===== config.mk =====
export PLATFORM = ihp-sg13g2
export DESIGN_NAME = fft_input_flat
export DESIGN_NICKNAME = d
export VERILOG_FILES = /design/src/rtl/fft_input_if.sv /design/src/rtl/fft_input.sv /design/src/flat_wrapper.sv
export SDC_FILE = /design/constraint.sdc
export NUM_CORES = 1
export LEC_CHECK = 0
export ABC_CLOCK_PERIOD_IN_PS = 1000
export BUFFER_PORTS_ARGS = -buffer_cell sg13g2_buf_1
export CAP_MARGIN = 5
export CORE_MARGIN = 24
export CORE_UTILIZATION = 40
export CTS_CLUSTER_DIAMETER = 120
export DETAILED_ROUTE_END_ITERATION = 16
export PLACE_DENSITY = 0.66
export RECOVER_POWER = 50
export SYNTH_ARGS = -nofsm -noshare
export SYNTH_HDL_FRONTEND = slang
export SYNTH_SLANG_ARGS = --single-unit

===== constraint.sdc =====
create_clock -name clk -period 1 [get_ports clk]
set_input_delay 0.2 -clock clk [delete_from_list [all_inputs] [get_ports clk]]
set_output_delay 0.2 -clock clk [all_outputs]
set_load 0.03 [all_outputs]

===== src/rtl/fft_input_if.sv =====
// Stream-in / pairwise-write bundle for the FFT input loader.
// slave  : the loader side (consumes the sample stream, drives the memory write port).
// master : the producer / memory side.
interface fft_input_if #(
  parameter int word_size     = 16,
  parameter int address_width = 5
);
  logic                     in_valid;
  logic [word_size-1:0]     in_samp;
  logic                     in_ready;
  logic                     wr_en;
  logic [address_width-1:0] wr_addr1;
  logic [address_width-1:0] wr_addr2;
  logic [word_size-1:0]     wr_samp1;
  logic [word_size-1:0]     wr_samp2;

  modport slave (
    input  in_valid, in_samp,
    output in_ready, wr_en, wr_addr1, wr_addr2, wr_samp1, wr_samp2
  );

  modport master (
    output in_valid, in_samp,
    input  in_ready, wr_en, wr_addr1, wr_addr2, wr_samp1, wr_samp2
  );
endinterface


===== src/rtl/fft_input.sv =====
// FFT input loader: takes N serial samples over valid/ready and writes them
// into sample memory as (even, odd) pairs with one write strobe per pair.
// Build option FFT_INPUT_BITREV_EN: defined -> bit-reversed write addresses,
// undefined -> natural order addresses.
//
// state | meaning
// IDLE  | not armed, index cleared, not ready
// EVEN  | waiting for the even sample of a pair
// ODD   | even sample held, waiting for the odd sample (write on accept)
// DONE  | all N samples written, input ignored until en drops
module fft_input #(
  parameter int N             = 32,
  parameter int word_size     = 16,
  parameter int address_width = $clog2(N)
) (
  input  logic        clk,
  input  logic        reset_n,
  input  logic        en,
  output logic        done,
  fft_input_if.slave  bus
);

  typedef enum logic [1:0] {IDLE, EVEN, ODD, DONE} state_t;

  localparam logic [address_width-1:0] LAST_IDX = address_width'(N - 1);

  state_t                   r_state, w_state_nxt;
  logic [address_width-1:0] r_idx, w_idx_nxt;
  logic [word_size-1:0]     r_hold, w_hold_nxt;
  logic                     r_in_ready, w_in_ready_nxt;
  logic                     r_done, w_done_nxt;
  logic                     r_wr_en, w_wr_en_nxt;
  logic [address_width-1:0] r_addr1, w_addr1_nxt;
  logic [address_width-1:0] r_addr2, w_addr2_nxt;
  logic [word_size-1:0]     r_samp1, w_samp1_nxt;
  logic [word_size-1:0]     r_samp2, w_samp2_nxt;
  logic                     w_accept;
  logic [address_width-1:0] w_a1;
  logic [address_width-1:0] w_a2;

  function automatic logic [address_width-1:0] f_rev(input logic [address_width-1:0] a);
    logic [address_width-1:0] r;
    for (int i = 0; i < address_width; i++) r[i] = a[address_width-1-i];
    return r;
  endfunction

  // In ODD, r_idx is 2k+1; the even partner always differs only in the LSB
  // of the index, which after reversal is the MSB of the address.
`ifdef FFT_INPUT_BITREV_EN
  assign w_a2 = f_rev(r_idx);
  assign w_a1 = {1'b0, w_a2[address_width-2:0]};
`else
  assign w_a2 = r_idx;
  assign w_a1 = {r_idx[address_width-1:1], 1'b0};
`endif

  // in_ready is registered and high exactly in EVEN/ODD, so it qualifies the accept.
  assign w_accept = bus.in_valid & r_in_ready;

  // Next-state, counter, hold register and registered-output values.
  always_comb begin
    w_state_nxt = r_state;
    w_idx_nxt   = r_idx;
    w_hold_nxt  = r_hold;
    w_wr_en_nxt = 1'b0;
    w_addr1_nxt = r_addr1;
    w_addr2_nxt = r_addr2;
    w_samp1_nxt = r_samp1;
    w_samp2_nxt = r_samp2;
    case (r_state)
      IDLE: begin
        w_idx_nxt = '0;
        if (en) w_state_nxt = EVEN;
      end
      EVEN: begin
        if (!en) begin
          w_state_nxt = IDLE;
          w_idx_nxt   = '0;
        end else if (w_accept) begin
          w_hold_nxt  = bus.in_samp;
          w_idx_nxt   = r_idx + 1'b1;
          w_state_nxt = ODD;
        end
      end
      ODD: begin
        if (!en) begin
          w_state_nxt = IDLE;
          w_idx_nxt   = '0;
        end else if (w_accept) begin
          w_wr_en_nxt = 1'b1;
          w_addr1_nxt = w_a1;
          w_addr2_nxt = w_a2;
          w_samp1_nxt = r_hold;
          w_samp2_nxt = bus.in_samp;
          // Final index holds in DONE; it only returns to 0 via IDLE.
          if (r_idx == LAST_IDX) begin
            w_state_nxt = DONE;
          end else begin
            w_idx_nxt   = r_idx + 1'b1;
            w_state_nxt = EVEN;
          end
        end
      end
      DONE: begin
        if (!en) w_state_nxt = IDLE;
      end
      default: w_state_nxt = IDLE;
    endcase
    w_in_ready_nxt = (w_state_nxt == EVEN) || (w_state_nxt == ODD);
    w_done_nxt     = (w_state_nxt == DONE);
  end

  // State, datapath and output registers, all cleared asynchronously.
  always_ff @(posedge clk or negedge reset_n) begin
    if (!reset_n) begin
      r_state    <= IDLE;
      r_idx      <= '0;
      r_hold     <= '0;
      r_in_ready <= 1'b0;
      r_done     <= 1'b0;
      r_wr_en    <= 1'b0;
      r_addr1    <= '0;
      r_addr2    <= '0;
      r_samp1    <= '0;
      r_samp2    <= '0;
    end else begin
      r_state    <= w_state_nxt;
      r_idx      <= w_idx_nxt;
      r_hold     <= w_hold_nxt;
      r_in_ready <= w_in_ready_nxt;
      r_done     <= w_done_nxt;
      r_wr_en    <= w_wr_en_nxt;
      r_addr1    <= w_addr1_nxt;
      r_addr2    <= w_addr2_nxt;
      r_samp1    <= w_samp1_nxt;
      r_samp2    <= w_samp2_nxt;
    end
  end

  assign bus.in_ready = r_in_ready;
  assign bus.wr_en    = r_wr_en;
  assign bus.wr_addr1 = r_addr1;
  assign bus.wr_addr2 = r_addr2;
  assign bus.wr_samp1 = r_samp1;
  assign bus.wr_samp2 = r_samp2;
  assign done         = r_done;

endmodule


===== src/flat_wrapper.sv =====
// flat-port wrapper written by rule: the top's interface ports become plain ports
module fft_input_flat 
#(
  parameter int N             = 32,
  parameter int word_size     = 16,
  parameter int address_width = $clog2(N)
)
  (clk, reset_n, en, done, bus_in_valid, bus_in_samp, bus_in_ready, bus_wr_en, bus_wr_addr1, bus_wr_addr2, bus_wr_samp1, bus_wr_samp2);
  fft_input_if #(.word_size(word_size), .address_width(address_width)) bus_i ();
  input  logic clk;
  input  logic reset_n;
  input  logic en;
  output logic done;
  input wire logic [$bits(bus_i.in_valid)-1:0] bus_in_valid;
  input wire logic [$bits(bus_i.in_samp)-1:0] bus_in_samp;
  output wire logic [$bits(bus_i.in_ready)-1:0] bus_in_ready;
  output wire logic [$bits(bus_i.wr_en)-1:0] bus_wr_en;
  output wire logic [$bits(bus_i.wr_addr1)-1:0] bus_wr_addr1;
  output wire logic [$bits(bus_i.wr_addr2)-1:0] bus_wr_addr2;
  output wire logic [$bits(bus_i.wr_samp1)-1:0] bus_wr_samp1;
  output wire logic [$bits(bus_i.wr_samp2)-1:0] bus_wr_samp2;
  assign bus_i.in_valid = bus_in_valid;
  assign bus_i.in_samp = bus_in_samp;
  assign bus_in_ready = bus_i.in_ready;
  assign bus_wr_en = bus_i.wr_en;
  assign bus_wr_addr1 = bus_i.wr_addr1;
  assign bus_wr_addr2 = bus_i.wr_addr2;
  assign bus_wr_samp1 = bus_i.wr_samp1;
  assign bus_wr_samp2 = bus_i.wr_samp2;
  fft_input #(.N(N), .word_size(word_size), .address_width(address_width)) u_core (.clk(clk), .reset_n(reset_n), .en(en), .done(done), .bus(bus_i));
endmodule

==> results.cfg, run 1 <==
[synth]
yosysWarnings = 1
ys.flop_type = dfrbpq_1
synthesis.area_per_instance_um2 = 25.57
syn_area_um2 = 4859
syn-instance-count = 190
yosys-top-cells-count = dfrbpq_1, mux2_1, mux2_2, buf_1, o21ai_1
synth-seq-cells = 63
synth_most_common_cell = dfrbpq_1
yosysTopAreaCellShare_pct = 63.52
syn_nets = 210
ys_seq_area_share_pct = 63.52
synth_area_leaders = dfrbpq_1, mux2_1, mux2_2
synth.distinct_cells = 28
yosysTopAreaCell = dfrbpq_1

[timing]
finalSetupViolations = 0
fin_crit_sh_pct = 94.96
slew_headroom_pct = 90.18
rsz0062_at_grt = yes
whs_ns = 0.07278
finalCriticalPeriod_ns = 0.9496
drv_slew = 0
drv_fanout = 1
tightest_slew_ns = 0.2461
skew_ns = 0.003762
fmax_mhz = 1053
finalSetupTns_ns = 0
hold_viol = 0

[routing]
firstDrtPassIters = 4
remaining_drc_errors = 0
wl_per_cell_um = 27.77
routed_via_density = 5.548
routed_wl_mm = 8.664
num_vias = 1731
drt-initial-drc-count = 68
postRouteAntennaNets = 0

[worst_setup_path]
rrSetupSlack_ns = 0.05
path_class = reg2reg
endpoint_kind = register
cp_top_family = flip-flops
cp_cell_sequence = nand2_2 -> nor3_2 -> buf_2 -> buf_1 -> mux2_1
worst-path-buf-inv = 2
path_max_fanout = 6
cp-start-kind = register
cp_slowest_cell = dfrbpq_2
max_stage_delay_ns = 0.23
crit_required_ns = 1.21
critPathArrivalTime_ns = 1.16

[power]
clkPwrFrac_pct = 31.3
power_frac_comb_pct = 8.9
ir_worst_vdd_mv = 9.762
p_sw_share_pct = 17.44
power_density_nw_per_um2 = 1093
p_seq_share_pct = 59.8
internal-power_mw = 5.494
switchingPower_mw = 1.160
leakage_nw = 387.7

[clock_network]
cts_buffers = 17
cts_sinks = 63
cts_tree = built
clock_latency_ns = 0.33
cts_buffer_depth = 2
cts-root-buf = buf_4
cts.clk_slew.worst_paths_ns = 0.03
htree_levels = 4

[global_route]
overflow = 0
gr-usage-metal2_pct = 12.21
grt_usage_pct = 4.938
grt_pass1_vias = 1910
metal4_usage_pct = 0
grtUsagemetal3_pct = 8.009
grt-busiest-layer = Metal2
antenna_found_initial = 0
grt_pass1_wl_mm = 13.20
grt_max_degree = 17

[cells_and_area]
final_nets = 319
syn2layout_area_growth_pct = 25.28
layout-drive-gt1-share_pct = 15.38
n_fill_cell = 636
antenna_cells = 0

[outcome]
status = complete, but fails checks
violations = fanout limit

[placed_design]
gp_congestion = 0.4841
numPortBuffers = 63
dp_hpwl_mm = 6.804

[floorplan]
io_pins = 65
initial_core_util_pct = 41.77
core_area_um2 = 11630
rows = 28
fp.dieW_um = 158.2
n_tap_cell = 0
die_area_um2 = 25030
die_y_um = 158.2

[worst_hold_path]
hp-class = in2reg

[run]
cap_violations = 0
## routing by layer
metal | routed length, um | part of all wire (%)
Metal2 | 4651 | 54
Metal3 | 3942 | 45
Metal4 | 70 | 0.81
Metal5 | 0 | 0
## state kept, by name, summed over array words and instances (netlist names)
name and count:
u_core.bus.wr_samp2 16, u_core.bus.wr_addr2 4, u_core.r_idx 5, u_core.bus.wr_addr1 1
u_core.r_hold 16, u_core.done 1, u_core.r_state 2, u_core.bus.in_ready 1
u_core.bus.wr_samp1 16, u_core.bus.wr_en 1
## power groups by stage
stage,registers [mW],clock network (mW),logic [mW]
after floorplan,4.13,0,0.237
after global placement,4.01,0,0.594
after detailed placement,4.01,0,0.610
after CTS,3.98,2.12,0.614
after global routing,4.01,2.23,0.651
final,3.98,2.08,0.593
## layout by cell type (no fill, tap or decap)
cell type,synthesis,routed
and3_1,2,2
o21ai_1,7,7
nand4_1,2,2
buf_2,0,6
inv_1,5,6
dfrbpq_1,63,59
nor3_1,1,1
tielo,1,1
buf_1,7,103
nor3_2,1,1
and2_1,6,6
xor2_1,1,1
nand2_1,4,3
a221oi_1,2,2
nand2b_1,1,1
nand3_1,4,4
or2_1,2,2
dfrbpq_2,0,4
buf_4,1,2
a22oi_1,3,3
mux2_1,47,47
nor4_1,1,1
nand2_2,2,3
buf_8,6,23
mux2_2,8,8
a21o_1,3,3
a21oi_1,3,3
nor2_1,4,4
buf_16,0,1
nor2b_1,2,2
and4_1,1,1
## worst paths after layout
check / from / cells past startpoint / endpoint
setup / recovery: u_core.r_state[1] / 5 / u_core.bus.wr_samp1[0]
hold / removal: bus_in_samp[9] / 2 / u_core.bus.wr_samp2[9]
setup reg to reg: u_core.r_state[1] / 5 / u_core.bus.wr_samp1[0]
hold reg to reg: u_core.bus.wr_samp1[14] / 1 / u_core.bus.wr_samp1[14]
max in group asynchronous: reset_n / 3 / u_core.bus.wr_samp1[14]
min in group asynchronous: reset_n / 1 / u_core.bus.wr_samp2[3]
## per-stage QoR
stage          total power, mW  setup slack, ns  instance area, um^2  util, %  instances
2_1_floorplan            4.371         -0.02293                 4861        -        190
3_3_place_gp             4.604         -0.01664                 5558    47.77        275
3_5_place_dp             4.623         -0.08069                 5558    47.77        275
4_1_cts                  6.717         0.005743                 6062    52.11        307
5_1_grt                  6.897         -0.02713                 6087    52.32        312
6_report                 6.655          0.05037                 6087    52.32        312
## layout make-up
type	count	area, um^2	area share [%]
clock inverters	1	5.443	0.08942
flip-flops and latches	63	3094	50.82
multi-input cells	107	1535	25.22
clock buffers	31	493.5	8.107
tie cells	1	7.258	0.1192
repair buffers	104	925.3	15.20
inverters	5	27.22	0.4471
## cell families after synthesis
| kind of cell | synth area share [%] |
|---|---|
| flops | 63.52 |
| buf+inv | 4.817 |
| mux | 20.84 |
| compound gates | 3.919 |
| other cells | 0.1494 |
| xor+xnor | 0.2987 |
| simple gates | 6.460 |
## what timing repair did
action / 4_1_cts / 5_1_grt
pin swaps: 1 / 6
endpoints found under the hold margin: 0 / 0
hold buffers: 0 / 0
setup endpoints to repair: 3 / 34
gates resized for setup: 2 / 7
setup buffers: 0 / 5
No activity file was read; power rests on OpenSTA's default activity.
==> run 2, diff against run 1 <==
--- a/config.mk
+++ b/config.mk
@@ -5,6 +5,7 @@
 export SDC_FILE = /design/constraint.sdc
 export NUM_CORES = 1
 export LEC_CHECK = 0
+export ABC_AREA = 1
 export ABC_CLOCK_PERIOD_IN_PS = 1000
 export BUFFER_PORTS_ARGS = -buffer_cell sg13g2_buf_1
 export CAP_MARGIN = 5
@@ -12,7 +13,7 @@
 export CORE_UTILIZATION = 40
 export CTS_CLUSTER_DIAMETER = 120
 export DETAILED_ROUTE_END_ITERATION = 16
-export PLACE_DENSITY = 0.66
+export PLACE_DENSITY = 0.7
 export RECOVER_POWER = 50
 export SYNTH_ARGS = -nofsm -noshare
 export SYNTH_HDL_FRONTEND = slang
==> results.cfg, run 2 <==
[floorplan]
core_area_um2 = 11430
initial_core_util_pct = 41.17
io_pins = 65
die_area_um2 = 24480
fp.dieW_um = 156.5
die_y_um = 156.5
n_tap_cell = 0
rows = 28

[synth]
yosys.area_share.simple_pct = 12.30
synth-seq-cells = 63
synth_most_common_cell = dfrbpq_1
yosys-top-cells-count = dfrbpq_1, nand2_1, inv_1, nor2_1, a21oi_1
synth_comb_area_leader = simple AND/OR/NAND/NOR gates
synth_xor_area_share_pct = 0
synthesis.area_per_instance_um2 = 19.78
synth.distinct_cells = 19
yosysTopAreaCellShare_pct = 65.57
ys_seq_area_share_pct = 65.57
synth_compound_area_share_pct = 7.748
yosysWarnings = 1
synth_area_leaders = dfrbpq_1, mux2_1, nand2_1
muxShareOfSynthArea_pct = 7.749
yosysTopAreaCell = dfrbpq_1
syn_area_um2 = 4707
syn-instance-count = 238
ys.flop_type = dfrbpq_1
syn_nets = 258

[power]
power_density_nw_per_um2 = 1116
p_total_mw = 6.712
power_frac_comb_pct = 11.1
p_sw_share_pct = 19.25
p_seq_share_pct = 61.0
internal-power_mw = 5.419
clkPwrFrac_pct = 27.9
ir_worst_vdd_mv = 15.37
leakage_nw = 377.5
switchingPower_mw = 1.292

[worst_setup_path]
critPathArrivalTime_ns = 1.17
reg2reg_to = u_core.bus.wr_samp1[11]
startpoint = u_core.r_state[0]
crit_required_ns = 1.21
path_max_fanout = 6
r2r_start = u_core.r_state[0]
path_class = reg2reg
reg2reg_depth = 6
cp_num_cells = 6
max_stage_delay_ns = 0.18
cp_cell_sequence = inv_2 -> nand3_1 -> nor2_2 -> buf_8 -> buf_4 -> mux2_1
cp_slowest_cell = dfrbpq_2
endpoint = u_core.bus.wr_samp1[11]
endpoint_kind = register
rrSetupSlack_ns = 0.04
cp-start-kind = register
worst-path-buf-inv = 3
cp_top_family = buffers and inverters

[timing]
drv_fanout = 1
hold_viol = 0
fmax_mhz = 1042
setup_slack_ns = 0.04064
drv_slew = 0
finalCriticalPeriod_ns = 0.9594
finalSetupViolations = 0
fin_crit_sh_pct = 95.94
tightest_slew_ns = 0.2214
skew_ns = 0.002909
slew_headroom_pct = 91.17
rsz0062_at_grt = yes

[routing]
num_vias = 1853
wl_per_cell_um = 23.88
drt-initial-drc-count = 75
routed_wl_mm = 8.430
firstDrtPassIters = 4
routed_via_density = 5.249
remaining_drc_errors = 0
postRouteAntennaNets = 0

[cells_and_area]
stdcell_count = 353
final_cell_mix = buf_1, dfrbpq_1, nand2_1
syn2layout_area_growth_pct = 27.83
final_nets = 374
layout-drive-gt1-share_pct = 15.01
fin_util_pct = 52.63
antenna_cells = 0
layout_commonest_cell = buf_1
n_fill_cell = 635

[global_route]
grt_max_degree = 17
grt_usage_pct = 4.866
metal4_usage_pct = 0.2269
grt_pass1_vias = 1969
grt_pass1_wl_mm = 12.63
antenna_found_initial = 0
overflow = 0
grt-busiest-layer = Metal2
gr-usage-metal2_pct = 12.76
grtUsagemetal3_pct = 7.147

[clock_network]
cts-root-buf = buf_4
htree_levels = 4
cts_tree = built
cts.clk_slew.worst_paths_ns = 0.03
ctsHoldBuffers = 0
clock_latency_ns = 0.33
cts_buffer_depth = 2
cts_sinks = 63
cts_buffers = 17

[placed_design]
numPortBuffers = 63
dp_hpwl_mm = 6.714
dpl_worst_slack_ns = -0.09053
placedCellCount = 332
gp_congestion = 0.5041

[outcome]
violations = fanout limit
status = complete, but fails checks

[run]
cap_violations = 0

[worst_hold_path]
hp-class = in2reg
whs_path_depth = 3
run 2: cell types whose count changed in the layout (fill, tap and decap cells not counted), moves of 9 or more:
cell | previous run | this run
mux2_1 | 47 | 19
o21ai_1 | 7 | 17
nand2_1 | 3 | 33
buf_1 | 103 | 94
inv_1 | 6 | 25
nor2_1 | 4 | 18
a21oi_1 | 3 | 21
run 2: worst min-delay path by stage:
stage                 startpoint                       to
3_3_place_gp   u_core.r_hold[13]        u_core.r_hold[13]
6_report         bus_in_samp[13]  u_core.bus.wr_samp2[13]
5_1_grt           bus_in_samp[7]   u_core.bus.wr_samp2[7]
2_1_floorplan   u_core.r_hold[0]         u_core.r_hold[0]
3_5_place_dp   u_core.r_hold[10]        u_core.r_hold[10]
4_1_cts           bus_in_samp[7]   u_core.bus.wr_samp2[7]
run 2: power by group through the flow:
| stage | clock network, mW | logic, mW | registers [mW] |
|---|---|---|---|
| after floorplan | 0 | 0.241 | 4.32 |
| after global placement | 0 | 0.737 | 4.12 |
| after detailed placement | 0 | 0.752 | 4.13 |
| after CTS | 1.91 | 0.756 | 4.09 |
| after global routing | 2.02 | 0.833 | 4.13 |
| final | 1.87 | 0.746 | 4.09 |
run 2: kinds of logic after synthesis:
group | count (synthesis)
multiplexers | 20
buffers and inverters | 40
AND/OR/NAND/NOR | 74
other | 1
AO/OA/AOI/OAI | 40
flip-flops | 63
run 2: final cells by class:
| class | count | area (um^2) | share of cell area (%) |
|---|---|---|---|
| Timing Repair Buffer | 111 | 1034 | 17.19 |
| Clock inverter | 1 | 5.443 | 0.09047 |
| Multi-Input combinational cell | 134 | 1343 | 22.32 |
| Inverter | 26 | 145.2 | 2.413 |
| Sequential cell | 63 | 3090 | 51.36 |
| Tie cell | 1 | 7.258 | 0.1206 |
| Clock buffer | 17 | 391.9 | 6.514 |
run 2: worst reg2reg max path, delay by kind of cell (launching register included):
| family | cells | stage delay (ns) |
|---|---|---|
| multiplexers | 1 | 0.15 |
| buffers and inverters | 3 | 0.26 |
| AND/OR/NAND/NOR | 2 | 0.25 |
| flip-flops | 1 | 0.18 |
run 2: stage by stage:
step           hold WS, ns  area [um^2]  setup TNS (ns)
5_1_grt            0.04494         6017        -0.08487
3_5_place_dp        0.2809         5465          -1.878
4_1_cts            0.04096         5866               0
3_3_place_gp        0.2786         5465         -0.9999
6_report           0.05396         6017               0
2_1_floorplan       0.2680         4707               0
run 2: repair_timing:
action | in CTS | in global routing
setup buffers | 0 | 3
pin swaps | 0 | 3
setup endpoints to repair | 15 | 41
gates resized for setup | 1 | 23
run 2: per-layer routing:
| layer | routed length [um] | share of wire [%] |
|---|---|---|
| Metal5 | 0 | 0 |
| Metal3 | 3385 | 40 |
| Metal4 | 158 | 1.9 |
| Metal2 | 4886 | 58 |
==> run 3, diff against run 2 <==
--- a/config.mk
+++ b/config.mk
@@ -5,7 +5,6 @@
 export SDC_FILE = /design/constraint.sdc
 export NUM_CORES = 1
 export LEC_CHECK = 0
-export ABC_AREA = 1
 export ABC_CLOCK_PERIOD_IN_PS = 1000
 export BUFFER_PORTS_ARGS = -buffer_cell sg13g2_buf_1
 export CAP_MARGIN = 5
==> results.cfg, run 3 (synthesized netlist as in run 1, its figures left out) <==
[floorplan]
rows = 28
die_y_um = 158.2
initial_core_util_pct = 41.77
fp.dieW_um = 158.2
io_pins = 65
n_tap_cell = 0
core_area_um2 = 11630
die_area_um2 = 25030

[global_route]
grt_pass1_wl_mm = 13.08
grt_pass1_vias = 1931
gr-usage-metal2_pct = 12.30
antenna_found_initial = 0
grtUsagemetal3_pct = 7.923
grt_max_degree = 17
grt_usage_pct = 4.934
overflow = 0
metal4_usage_pct = 0
grt-busiest-layer = Metal2

[outcome]
status = complete, but fails checks
violations = fanout limit

[routing]
routed_wl_mm = 8.682
wl_per_cell_um = 27.39
remaining_drc_errors = 0
postRouteAntennaNets = 0
firstDrtPassIters = 4
drt-initial-drc-count = 98
routed_via_density = 5.580
num_vias = 1769

[cells_and_area]
design_area_um2 = 6196
final_nets = 324
syn2layout_area_growth_pct = 27.52
layout-drive-gt1-share_pct = 15.46
layout_commonest_cell = buf_1
antenna_cells = 0
n_fill_cell = 618
final_cell_mix = buf_1, dfrbpq_1, mux2_1

[clock_network]
cts.clk_slew.worst_paths_ns = 0.03
htree_levels = 4
cts_tree = built
clock_latency_ns = 0.33
cts_buffer_depth = 2
cts-root-buf = buf_4
cts_buffers = 17
cts_sinks = 63

[power]
ir_worst_vdd_mv = 8.227
power_density_nw_per_um2 = 1077
leakage_nw = 386.6

[worst_hold_path]
whs_path_depth = 2
hp-class = in2reg

[worst_setup_path]
max_stage_delay_ns = 0.20
cp_num_cells = 6
endpoint_kind = register
cp_cell_sequence = buf_1 -> and3_1 -> a22oi_1 -> buf_1 -> a21o_1 -> o21ai_1
rrSetupSlack_ns = 0.02
reg2reg_depth = 6
critPathArrivalTime_ns = 1.18
cp_top_family = compound AO/OA/AOI/OAI gates
cp_slowest_cell = dfrbpq_1
path_class = reg2reg
crit_required_ns = 1.20
path_max_fanout = 3
cp-start-kind = register
cpMostUsedCell = buf_1
worst-path-buf-inv = 2

[timing]
drv_slew = 0
slew_headroom_pct = 90.94
rsz0062_at_grt = yes
tightest_slew_ns = 0.2273
fmax_mhz = 1024
fin_crit_sh_pct = 97.70
skew_ns = 0.003125
whs_ns = 0.07073
finalCriticalPeriod_ns = 0.9770
hold_viol = 0
finalSetupViolations = 0
drv_fanout = 1

[run]
cap_violations = 0

[placed_design]
place_area_um2 = 5525
dp_hpwl_mm = 6.629
numPortBuffers = 63
gp_congestion = 0.5051
-- run 3: cell count changes in the layout (fill, tap and decap cells not counted), sizes merged, moves of 2 or more --
cell | before | now
o21ai | 17 | 7
a221oi | 0 | 2
a21oi | 22 | 3
buf | 128 | 140
nand2 | 38 | 6
inv | 27 | 6
nor2 | 25 | 4
and2 | 0 | 6
mux2 | 20 | 55
a21o | 0 | 3
or2 | 0 | 2
a22oi | 1 | 3
nand3 | 7 | 4
nand4 | 0 | 2
-- run 3: through the flow --
stage	power (mW)	TNS [ns]	utilization (%)	setup WS, ns	std cells
5_1_grt	6.929	-0.3418	53.26	-0.03920	317
6_report	6.676	0	53.26	0.02298	317
2_1_floorplan	4.371	-0.1979	-	-0.02293	190
3_5_place_dp	4.611	-2.189	47.49	-0.1162	278
4_1_cts	6.728	-0.01214	51.87	-0.009137	310
3_3_place_gp	4.591	-1.485	47.49	-0.06073	278
-- run 3: what timing repair did --
action                     in CTS  in global routing
pin swaps                       0                  5
setup buffers                   0                  7
hold buffers                    0                  0
resized for setup               1                 12
setup endpoints to repair      16                 48
-- run 3: path summary, 6_finish.rpt --
path,end,startpoint
max,u_core.r_idx[1],u_core.r_idx[2]
min,u_core.r_hold[12],bus_in_samp[12]
max reg2reg,u_core.r_idx[1],u_core.r_idx[2]
min reg2reg,u_core.bus.wr_samp1[0],u_core.r_hold[0]
max in group asynchronous,u_core.r_state[0],reset_n
min in group asynchronous,u_core.bus.wr_samp1[0],reset_n
-- run 3: cell type report --
cell class | instances | area (um^2) | area share, %
clock inverter | 1 | 5.443 | 0.08785
timing repair buffer | 109 | 1018 | 16.43
inverter | 5 | 27.22 | 0.4392
multi-input combinational | 107 | 1551 | 25.04
tie | 1 | 7.258 | 0.1171
sequential | 63 | 3094 | 49.93
clock buffer | 31 | 493.5 | 7.965
-- run 3: power by group --
group	switching, mW	internal, mW	total [mW]
clock network	0.733	1.36	2.10
registers	0.112	3.87	3.98
logic	0.335	0.268	0.602
total	1.18	5.50	6.68
-- run 3: per-layer routing --
metal	part of all wire [%]	wire length (um)
Metal3	45	3886
Metal5	0	0
Metal4	1.1	95
Metal2	54	4701
